$ cat config.mk
export PLATFORM = asap7
export DESIGN_NAME = mdu_ctrl_flat
export DESIGN_NICKNAME = d
export VERILOG_FILES = /design/src/rtl/mdu_ctrl_if.sv /design/src/rtl/mdu_ctrl.sv /design/src/flat_wrapper.sv
export SDC_FILE = /design/constraint.sdc
export NUM_CORES = 2
export LEC_CHECK = 0
export ABC_AREA = 1
export BUFFER_PORTS_ARGS = -buffer_cell BUFx2_ASAP7_75t_R
export CORE_MARGIN = 1
export CORE_UTILIZATION = 35
export CORNER = TC
export CTS_BUF_LIST = BUFx4_ASAP7_75t_R BUFx8_ASAP7_75t_R BUFx16f_ASAP7_75t_R
export CTS_CLUSTER_SIZE = 14
export DETAILED_ROUTE_END_ITERATION = 12
export GPL_ROUTABILITY_DRIVEN = 0
export PLACE_DENSITY = 0.61
export SYNTH_ARGS = -nofsm -noshare
export SYNTH_HDL_FRONTEND = slang
export SYNTH_SLANG_ARGS = --single-unit
$ cat constraint.sdc
# times in ps, capacitances in fF
create_clock -name clk -period 1059 [get_ports clk]
set_clock_uncertainty 15 [all_clocks]
set_input_delay 52.95 -clock clk [delete_from_list [all_inputs] [get_ports clk]]
set_output_delay 52.95 -clock clk [all_outputs]
set_load 3 [all_outputs]
$ cat src/rtl/mdu_ctrl_if.sv
// mdu_ctrl_if: EX-side request, writeback response and flush bundle of the M-extension sequencer
interface mdu_ctrl_if #(parameter int XLEN = 32);
    logic            req_valid;
    logic            req_ready;
    logic [2:0]      req_funct3;
    logic            req_word;
    logic [XLEN-1:0] req_rs1;
    logic [XLEN-1:0] req_rs2;
    logic [4:0]      req_rd;
    logic            flush;
    logic            busy;
    logic            resp_valid;
    logic            resp_ready;
    logic [XLEN-1:0] resp_data;
    logic [4:0]      resp_rd;

    modport master (
        output req_valid, req_funct3, req_word, req_rs1, req_rs2, req_rd, flush, resp_ready,
        input  req_ready, busy, resp_valid, resp_data, resp_rd
    );

    modport slave (
        input  req_valid, req_funct3, req_word, req_rs1, req_rs2, req_rd, flush, resp_ready,
        output req_ready, busy, resp_valid, resp_data, resp_rd
    );
endinterface

$ cat src/rtl/mdu_ctrl.sv
// mdu_ctrl: M-extension sequencer with internal multiplier and external iterative divider launch
module mdu_ctrl #(
    parameter int XLEN = 32
) (
    input  logic            clk,
    input  logic            reset,
    mdu_ctrl_if.slave       bus,
    output logic            div_start,
    output logic [1:0]      div_op,
    output logic            div_word,
    output logic [XLEN-1:0] div_dividend,
    output logic [XLEN-1:0] div_divisor,
    input  logic [XLEN-1:0] div_result,
    input  logic            div_busy,
    input  logic            div_ready
);
    typedef enum logic [2:0] {IDLE, MUL, DIV_ISSUE, DIV_WAIT, DRAIN, RESP} state_t;

    state_t            state, state_nxt;
    logic [XLEN-1:0]   a_q, b_q, a_in, b_in, resp_data_q;
    logic [1:0]        op_q;
    logic              word_q;
    logic [4:0]        rd_q;
    logic              accept, sa, sb;
    logic [2*XLEN-1:0] ea, eb, prod;
    logic [XLEN-1:0]   mul_raw, mul_res, div_res;

    assign accept = bus.req_valid && bus.req_ready;

    // Signed (XLEN+1)x(XLEN+1) product; MULHU is the only op with unsigned rs1, MUL/MULH the only ones with signed rs2
    assign sa      = op_q != 2'b11;
    assign sb      = !op_q[1];
    assign ea      = {{XLEN{sa & a_q[XLEN-1]}}, a_q};
    assign eb      = {{XLEN{sb & b_q[XLEN-1]}}, b_q};
    assign prod    = ea * eb;
    assign mul_raw = (op_q == 2'b00) ? prod[XLEN-1:0] : prod[2*XLEN-1:XLEN];

    generate
        if (XLEN == 64) begin : g_rv64
            logic op_signed;
            // DIVUW/REMUW zero-extend their operands; every other W op sign-extends
            assign op_signed = !(bus.req_funct3[2] && bus.req_funct3[0]);
            assign a_in    = bus.req_word ? {{(XLEN-32){op_signed & bus.req_rs1[31]}}, bus.req_rs1[31:0]} : bus.req_rs1;
            assign b_in    = bus.req_word ? {{(XLEN-32){op_signed & bus.req_rs2[31]}}, bus.req_rs2[31:0]} : bus.req_rs2;
            // W results are re-extended here so a divider that leaves upper bits dirty cannot leak them
            assign mul_res = word_q ? {{(XLEN-32){mul_raw[31]}}, mul_raw[31:0]} : mul_raw;
            assign div_res = word_q ? {{(XLEN-32){div_result[31]}}, div_result[31:0]} : div_result;
        end else begin : g_rv32
            assign a_in    = bus.req_rs1;
            assign b_in    = bus.req_rs2;
            assign mul_res = mul_raw;
            assign div_res = div_result;
        end
    endgenerate

    // State register
    always_ff @(posedge clk) begin
        if (reset) state <= IDLE;
        else       state <= state_nxt;
    end

    // Next-state: flush in DIV_WAIT must still drain the divider unless its result lands in the same cycle
    always_comb begin
        state_nxt = state;
        case (state)
            IDLE:      if (accept) state_nxt = bus.req_funct3[2] ? DIV_ISSUE : MUL;
            MUL:       state_nxt = bus.flush ? IDLE : RESP;
            DIV_ISSUE: state_nxt = bus.flush ? IDLE : (div_busy ? DIV_ISSUE : DIV_WAIT);
            DIV_WAIT:  state_nxt = bus.flush ? (div_ready ? IDLE : DRAIN) : (div_ready ? RESP : DIV_WAIT);
            DRAIN:     state_nxt = div_ready ? IDLE : DRAIN;
            RESP:      state_nxt = (bus.resp_ready || bus.flush) ? IDLE : RESP;
            default:   state_nxt = IDLE;
        endcase
    end

    // Outputs decoded from state; div_start never fires into a busy divider or a flushed op
    always_comb begin
        bus.req_ready  = (state == IDLE) && !bus.flush;
        bus.busy       = state != IDLE;
        bus.resp_valid = state == RESP;
        div_start      = (state == DIV_ISSUE) && !div_busy && !bus.flush;
    end

    // Operand/tag capture on accept and result capture; operands stay put until the next accept
    always_ff @(posedge clk) begin
        if (reset) begin
            a_q         <= '0;
            b_q         <= '0;
            op_q        <= '0;
            word_q      <= 1'b0;
            rd_q        <= '0;
            resp_data_q <= '0;
        end else begin
            if (accept) begin
                a_q    <= a_in;
                b_q    <= b_in;
                op_q   <= bus.req_funct3[1:0];
                word_q <= bus.req_word;
                rd_q   <= bus.req_rd;
            end
            if (state == MUL && !bus.flush)
                resp_data_q <= mul_res;
            if (state == DIV_WAIT && div_ready && !bus.flush)
                resp_data_q <= div_res;
        end
    end

    assign bus.resp_data = resp_data_q;
    assign bus.resp_rd   = rd_q;
    assign div_dividend  = a_q;
    assign div_divisor   = b_q;
    assign div_op        = op_q;
    assign div_word      = word_q;
endmodule

$ cat src/flat_wrapper.sv
// flat-port wrapper written by rule: the top's interface ports become plain ports
module mdu_ctrl_flat 
#(
    parameter int XLEN = 32
)
  (clk, reset, div_start, div_op, div_word, div_dividend, div_divisor, div_result, div_busy, div_ready, bus_req_valid, bus_req_funct3, bus_req_word, bus_req_rs1, bus_req_rs2, bus_req_rd, bus_flush, bus_resp_ready, bus_req_ready, bus_busy, bus_resp_valid, bus_resp_data, bus_resp_rd);
  mdu_ctrl_if #(.XLEN(XLEN)) bus_i ();
  input  logic clk;
  input  logic reset;
  output logic div_start;
  output logic [1:0] div_op;
  output logic div_word;
  output logic [XLEN-1:0] div_dividend;
  output logic [XLEN-1:0] div_divisor;
  input  logic [XLEN-1:0] div_result;
  input  logic div_busy;
  input  logic div_ready;
  input wire logic [$bits(bus_i.req_valid)-1:0] bus_req_valid;
  input wire logic [$bits(bus_i.req_funct3)-1:0] bus_req_funct3;
  input wire logic [$bits(bus_i.req_word)-1:0] bus_req_word;
  input wire logic [$bits(bus_i.req_rs1)-1:0] bus_req_rs1;
  input wire logic [$bits(bus_i.req_rs2)-1:0] bus_req_rs2;
  input wire logic [$bits(bus_i.req_rd)-1:0] bus_req_rd;
  input wire logic [$bits(bus_i.flush)-1:0] bus_flush;
  input wire logic [$bits(bus_i.resp_ready)-1:0] bus_resp_ready;
  output wire logic [$bits(bus_i.req_ready)-1:0] bus_req_ready;
  output wire logic [$bits(bus_i.busy)-1:0] bus_busy;
  output wire logic [$bits(bus_i.resp_valid)-1:0] bus_resp_valid;
  output wire logic [$bits(bus_i.resp_data)-1:0] bus_resp_data;
  output wire logic [$bits(bus_i.resp_rd)-1:0] bus_resp_rd;
  assign bus_i.req_valid = bus_req_valid;
  assign bus_i.req_funct3 = bus_req_funct3;
  assign bus_i.req_word = bus_req_word;
  assign bus_i.req_rs1 = bus_req_rs1;
  assign bus_i.req_rs2 = bus_req_rs2;
  assign bus_i.req_rd = bus_req_rd;
  assign bus_i.flush = bus_flush;
  assign bus_i.resp_ready = bus_resp_ready;
  assign bus_req_ready = bus_i.req_ready;
  assign bus_busy = bus_i.busy;
  assign bus_resp_valid = bus_i.resp_valid;
  assign bus_resp_data = bus_i.resp_data;
  assign bus_resp_rd = bus_i.resp_rd;
  mdu_ctrl #(.XLEN(XLEN)) u_core (.clk(clk), .reset(reset), .bus(bus_i), .div_start(div_start), .div_op(div_op), .div_word(div_word), .div_dividend(div_dividend), .div_divisor(div_divisor), .div_result(div_result), .div_busy(div_busy), .div_ready(div_ready));
endmodule
== Word-level counts from Yosys, hierarchy flattened ==
Index checks and enable logic that the tools add are counted.

* Div/mod/pow operators: 0
* $mul: 1
* Shift-type cells: 0
* Multiplexer cells: 13
* Eq/ne operators: 7
* Reduce and logical (&&, ||, !) cells: 15
* Magnitude comparators: 0
* Bitwise gates (word level): 2
* Add/sub/neg operators: 0

{| class="wikitable"
|+ Operators with widths
! operator !! count
|-
| $mux W32 || 3
|-
| $mul A33 B33 Y64 || 1
|-
| $mux W3 || 7
|-
| $pmux W3 S6 || 1
|-
| $logic_and A1 B1 Y1 || 7
|-
| $eq A3 B2 Y1 const B || 2
|-
| $eq A3 B3 Y1 const B || 2
|-
| $eq A3 B1 Y1 const B || 1
|-
| $logic_not A1 Y1 || 3
|-
| $logic_not A3 Y1 || 1
|-
| $reduce_bool A3 Y1 || 1
|-
| $and A1 B1 Y1 || 2
|-
| $logic_not A2 Y1 || 1
|-
| $mux W2 || 1
|-
| $ne A2 B1 Y1 const B || 1
|-
| $ne A2 B2 Y1 const B || 1
|-
| $reduce_bool A2 Y1 || 1
|-
| $logic_or A1 B1 Y1 || 1
|-
| $mux W1 || 1
|}

* Bits in latches: 0
* Bits in registers: 107
* Output and inout port bits: 108
* Input bits: 112
* Memories: 0
* Bits in writable memories: 0
* Bits in read-only memories: 0
* Logic and storage cells: 45

== Logic depth before layout (Yosys ltp) ==
* Word-level depth: 6
* Depth in mapped cells: 38
* Gate-level depth less buffers: 35

== Least setup slack after synthesis ==
No wires, ideal clock.

* Path kind: flip-flop to flip-flop
* Start: register u_core.a_q[31], in the netlist u_core.div_dividend[31]
* End: register u_core.resp_data_q[28], in the netlist u_core.bus.resp_data[28]
* Cell stages (with the launch flop): 33
* Setup time: 20.7 ps
* Path slack: -39.3 ps
* Period minus slack after synthesis: 1,098.3 ps
* Data arrival time: 1,062.6 ps
* Path buffers: 4
* Required time: 1,023.3 ps
* Cell sequence: DFFHQNx1 BUFx6f BUFx6f BUFx2 NOR2x1 AND2x2 XNOR2x2 FAx1 INVx1 AOI21x1 NOR3x1 NOR2x1 BUFx2 AO21x1 FAx1 INVx1 FAx1 INVx1 FAx1 INVx1 FAx1 INVx1 AND2x2 NOR2x1 INVx1 AO21x1 AO21x1 AO21x1 AO21x1 AO21x1 AND2x2 OR3x1 AOI21x1

* Cells in the longest elaborated chain, start to end: 5

{| class="wikitable"
|+ Ends and longest elaborated chain
! element !! line !! text
|-
| start, declared || mdu_ctrl.sv:20 || <nowiki>logic [XLEN-1:0] a_q, b_q, a_in, b_in, resp_data_q;</nowiki>
|-
| start signal, assigned || mdu_ctrl.sv:95 || <nowiki>a_q <= a_in;</nowiki>
|-
| $and A1 B1 Y1 || mdu_ctrl.sv:33 || <nowiki>assign ea = {{XLEN{sa & a_q[XLEN-1]}}, a_q};</nowiki>
|-
| $mul A33 B33 Y64 * || mdu_ctrl.sv:35 || <nowiki>assign prod = ea * eb;</nowiki>
|-
| $mux W32 * || mdu_ctrl.sv:36 || <nowiki>assign mul_raw = (op_q == 2'b00) ? prod[XLEN-1:0] : prod[2*XLEN-1:XLEN];</nowiki>
|-
| $mux W32 * || mdu_ctrl.sv:101 || <nowiki>if (state == MUL && !bus.flush)</nowiki>
|-
| $mux W32 * || mdu_ctrl.sv:103 || <nowiki>if (state == DIV_WAIT && div_ready && !bus.flush)</nowiki>
|-
| end signal, assigned || mdu_ctrl.sv:102 || <nowiki>resp_data_q <= mul_res;</nowiki>
|-
| end signal, assigned || mdu_ctrl.sv:104 || <nowiki>resp_data_q <= div_res;</nowiki>
|-
| end, declared || mdu_ctrl.sv:20 ||
|}

Every way passes the cells marked *; elsewhere a longest branch is shown, timed or not. The select of a mux whose other input is x is not followed.
A chain may end at the register's enable or synchronous reset.

== Worst setup path after layout ==
* Start: register u_core.a_q[18], in the netlist u_core.div_dividend[18]
* End: register u_core.resp_data_q[24], in the netlist u_core.bus.resp_data[24]

* Cells in the longest elaborated chain, start to end: 4

{| class="wikitable"
|+ Ends and longest elaborated chain
! element !! line
|-
| $mul A33 B33 Y64 || mdu_ctrl.sv:35
|-
| $mux W32 || mdu_ctrl.sv:36
|-
| $mux W32 || mdu_ctrl.sv:101
|-
| $mux W32 || mdu_ctrl.sv:103
|}

No other way between the ends. The select of a mux whose other input is x is not followed.

==> impl_results.md <==
* Global-route wire length before repair at 26110 um
* Initial Util at 35.20%
* Fillcell total at just under 9000
* Hold Path Class: in2reg
* Worst EP required at about 1100 ps
* Clock Sinks at ~110
* Final setup violation count at 4
* Pint at 0.001103 W
* IR drop worst, VDD at ~2.0 mV
* Final min period at 1067 ps
* Clock transition at path regs at between 20 and 30 ps
* Sequential share of power at 6.3%
* Fraction of layout cells with a size suffix above 1 at between 20% and 30%
* Drt via density at just under 7
* Max-slew violations at 0
* DRT iter0 DRCs at roughly 1100
* Switching share of power at 50.63%
* Worst skew pair latency at 72 ps
* Vias at about 48000
* Critical path origin: u_core.div_dividend[18]
* Synthesized Nets at a little over 7000
* Die Span X at 44.05 um
* DRT Pass-1 Iters at 7
* Post-DR wirelength/cell at about 2.4 um
* Clk buf depth at 2
* Most Frequent Cell on Critical Path: FAx1
* Maxcap violations at 0
* GRT overflow at 0
* Die H at ~44 um
* Worst Tran Pin Value at approximately 270 ps
* Netlist cell types at 40
* DP Wirelength at 15050 um
* Crit path capture type: flop
* Core area at roughly 1800 um^2
* Synthesized area per cell at roughly 0.10 um^2
* CTS tree: done
* Antenna Cells at 0
* Sw Pwr at ~0.0011 W
* Pwr Density at roughly 3100 nW/um^2
* Clock share of power at around 4.5%
* Cells after Synth at between 6000 and 7000
* HP Start: bus_req_rs2[7]
* Worst setup path class: reg2reg
* Remaining DRCs at 0
* Status: finished, violations left
* Crit path largest cell delay at 87 ps
* Largest net degree at the start of global routing at between 50 and 60
* I/O pin cnt at 220
* Commonest non-fill, non-tap cell in the layout: INVx1
* Slew headroom at between 10% and 20%
* Nets at 7883
* Post-route ant nets at 0
* Combinational share of power at a little under 90%
* Crit share post-route at 100.8%
* R2r startpoint: u_core.div_dividend[18]
* Synth Cell Area at slightly above 600 um^2
* CTS Buf Count at 9
* Hold slack final at 5.871 ps
* Port Buffer Count at ~220
* Layout overhead on the synthesized area at 15.25%
* Failing checks: setup timing
* Primary FF master, synth: DFFHQNx1
* Async SR Flop Fraction at 0%
* FF+latch count, synth at between 100 and 150
* Vias in the first global route at between 40000 and 50000
* Area after DPL at around 670 um^2
* Max FO, Critical Path at 3
* CP Launch Type: flop
* FMAX at around 940 MHz
* Die area at 1940 um^2
* # H-tree levels at 3
* Unrepaired setup endpoints after global routing: true
* Ys Warns at 1
* CP arrival at between 1000 and 1500 ps
* Drt total wl at 17430 um
* Most frequent cells in the layout: INVx1 (1934), NOR2x1 (1049), FAx1 (1018), BUFx3 (488), XOR2x2 (339)
* Multi-input gate area at between 400 and 500 um^2
* CP max stage cell: FAx1
* Row cnt at between 150 and 200
* Final instance area at slightly above 700 um^2
* Setup_tns at -13.54 ps
* GRT Total Usage at around 11%
* Root Buffer: BUFx8
* Lkg Pwr at 710.2 nW
* Final Hold Vio Count at 0
* Register area at 31.59 um^2
* Setup ws final at -8.241 ps
* Sequential cell area fraction in the yosys report at 5.042%
==> critical path, delay by kind of cell, from the launching register on <==
kind | cells | cell delay [ps]
compound gates | 10 | 208
xor+xnor | 1 | 29
fa+ha+maj | 8 | 448
buf+inv | 10 | 220
flops | 1 | 69
simple gates | 2 | 51
==> layout make-up <==
class | count | share of cell area, %
inverters | 1972 | 12.18
multi-input cells | 3656 | 67.79
clock buffers | 10 | 0.2657
flip-flops and latches | 107 | 4.430
repair buffers | 1007 | 13.55
clock inverters | 6 | 0.1983
well taps | 388 | 1.586
==> sequential cells by signal (all words and copies together) (netlist names) <==
signal	flops
u_core.div_divisor	32
u_core.div_dividend	32
u_core.div_op	2
u_core.div_word	1
u_core.state	3
u_core.bus.resp_data	32
u_core.bus.resp_rd	5
==> through the flow <==
| step | utilization, % | instances | setup slack (ps) | power, W |
|---|---|---|---|---|
| 2_1_floorplan | - | 6024 | -0.1270 | 0.001558 |
| 3_3_place_gp | 38.12 | 6764 | -62.06 | 0.001930 |
| 3_5_place_dp | 38.12 | 6764 | -64.08 | 0.001940 |
| 4_1_cts | 39.03 | 6939 | 0.3251 | 0.002097 |
| 5_1_grt | 40.57 | 7146 | -42.69 | 0.002326 |
| 6_report | 40.57 | 7146 | -8.241 | 0.002235 |
==> layer usage <==
metal / wire, um / vias to the layer above / global-route usage [%]
M3: 8152 / 3947 / 20.53
M1: - / 16210 / -
M7: 0 / - / 0
M6: 13 / 0 / 0
M2: 6041 / 28010 / 26.69
M5: 234 / 22 / 1.006
M4: 2992 / 235 / 4.626
==> cell families (layout without fill, tap and decap cells) <==
kind of cell	Yosys count	after routing	synth area share, %
buffers and inverters	2261	2995	17.44
and+or+nand+nor	1590	1590	22.80
adders and majority gates	1026	1026	33.75
AOI/OAI and AO/OA	665	665	11.25
xor gates and xnor gates	375	375	9.723
DFF	107	107	5.042
==> cell usage after synthesis, types with 2 or more instances <==
library cell  instances  area (um^2)
INVx3                 2       0.1458
FAx1               1018        207.8
NAND3x1              13        2.085
OAI22x1               5       0.7290
XOR2x2              339        54.37
OR2x2                 8       0.6998
BUFx6f                5       0.7290
NOR2x2                7        1.021
OR4x1                 4       0.4082
XNOR2x2              34        5.453
AOI221x1              4       0.8165
AO21x1              210        18.37
OA21x2              208        21.23
OA211x2              27        3.149
AOI21x1              71        8.281
OAI21x1              60        6.998
NOR3x1                3       0.4811
BUFx3                 2       0.1750
AND2x2              233        20.38
INVx2                 6       0.3499
MAJx2                 8        1.050
AOI211x1              2       0.3499
AO22x1               10        1.312
NOR2x1             1088        95.18
OR3x1                11       0.9623
AO32x1               53        6.182
NAND2x2               5       0.7290
AOI22x1               2       0.2916
AO221x1              11        1.604
OA22x2                2       0.2916
NAND2x1             164        14.35
XOR2x1                2       0.3499
BUFx2               281        20.48
INVx1              1963        85.86
DFFHQNx1            107        31.20
AND3x1               52        4.549
==> path summary, 6_finish.rpt <==
kind	cells past startpoint	slack, ps	end
worst max-delay path	31	-8	u_core.bus.resp_data[24]
worst min register to register	2	51	u_core.bus.resp_data[1]
worst min-delay path	3	6	u_core.div_divisor[7]
worst max register to register	31	-8	u_core.bus.resp_data[24]
==> power groups by stage <==
stage	combinational (W)	clock [W]	sequential [W]
3_5_place_dp	0.00179	0	0.000146
4_1_cts	0.00185	0.000102	0.000141
2_1_floorplan	0.00142	0	0.000141
3_3_place_gp	0.00178	0	0.000146
5_1_grt	0.00208	0.000106	0.000141
6_report	0.00199	0.000101	0.000141
==> timing repair <==
| action | 4_1_cts | 5_1_grt |
|---|---|---|
| resized for setup | 7 | 182 |
| hold buffers | 113 | 0 |
| cloned | 1 | 9 |
| pin swaps | 55 | 271 |
| endpoints found under the setup margin | 19 | 32 |
| hold endpoints to repair | 76 | 0 |
| setup buffers | 45 | 200 |
Power figures use the tool's default switching activity.
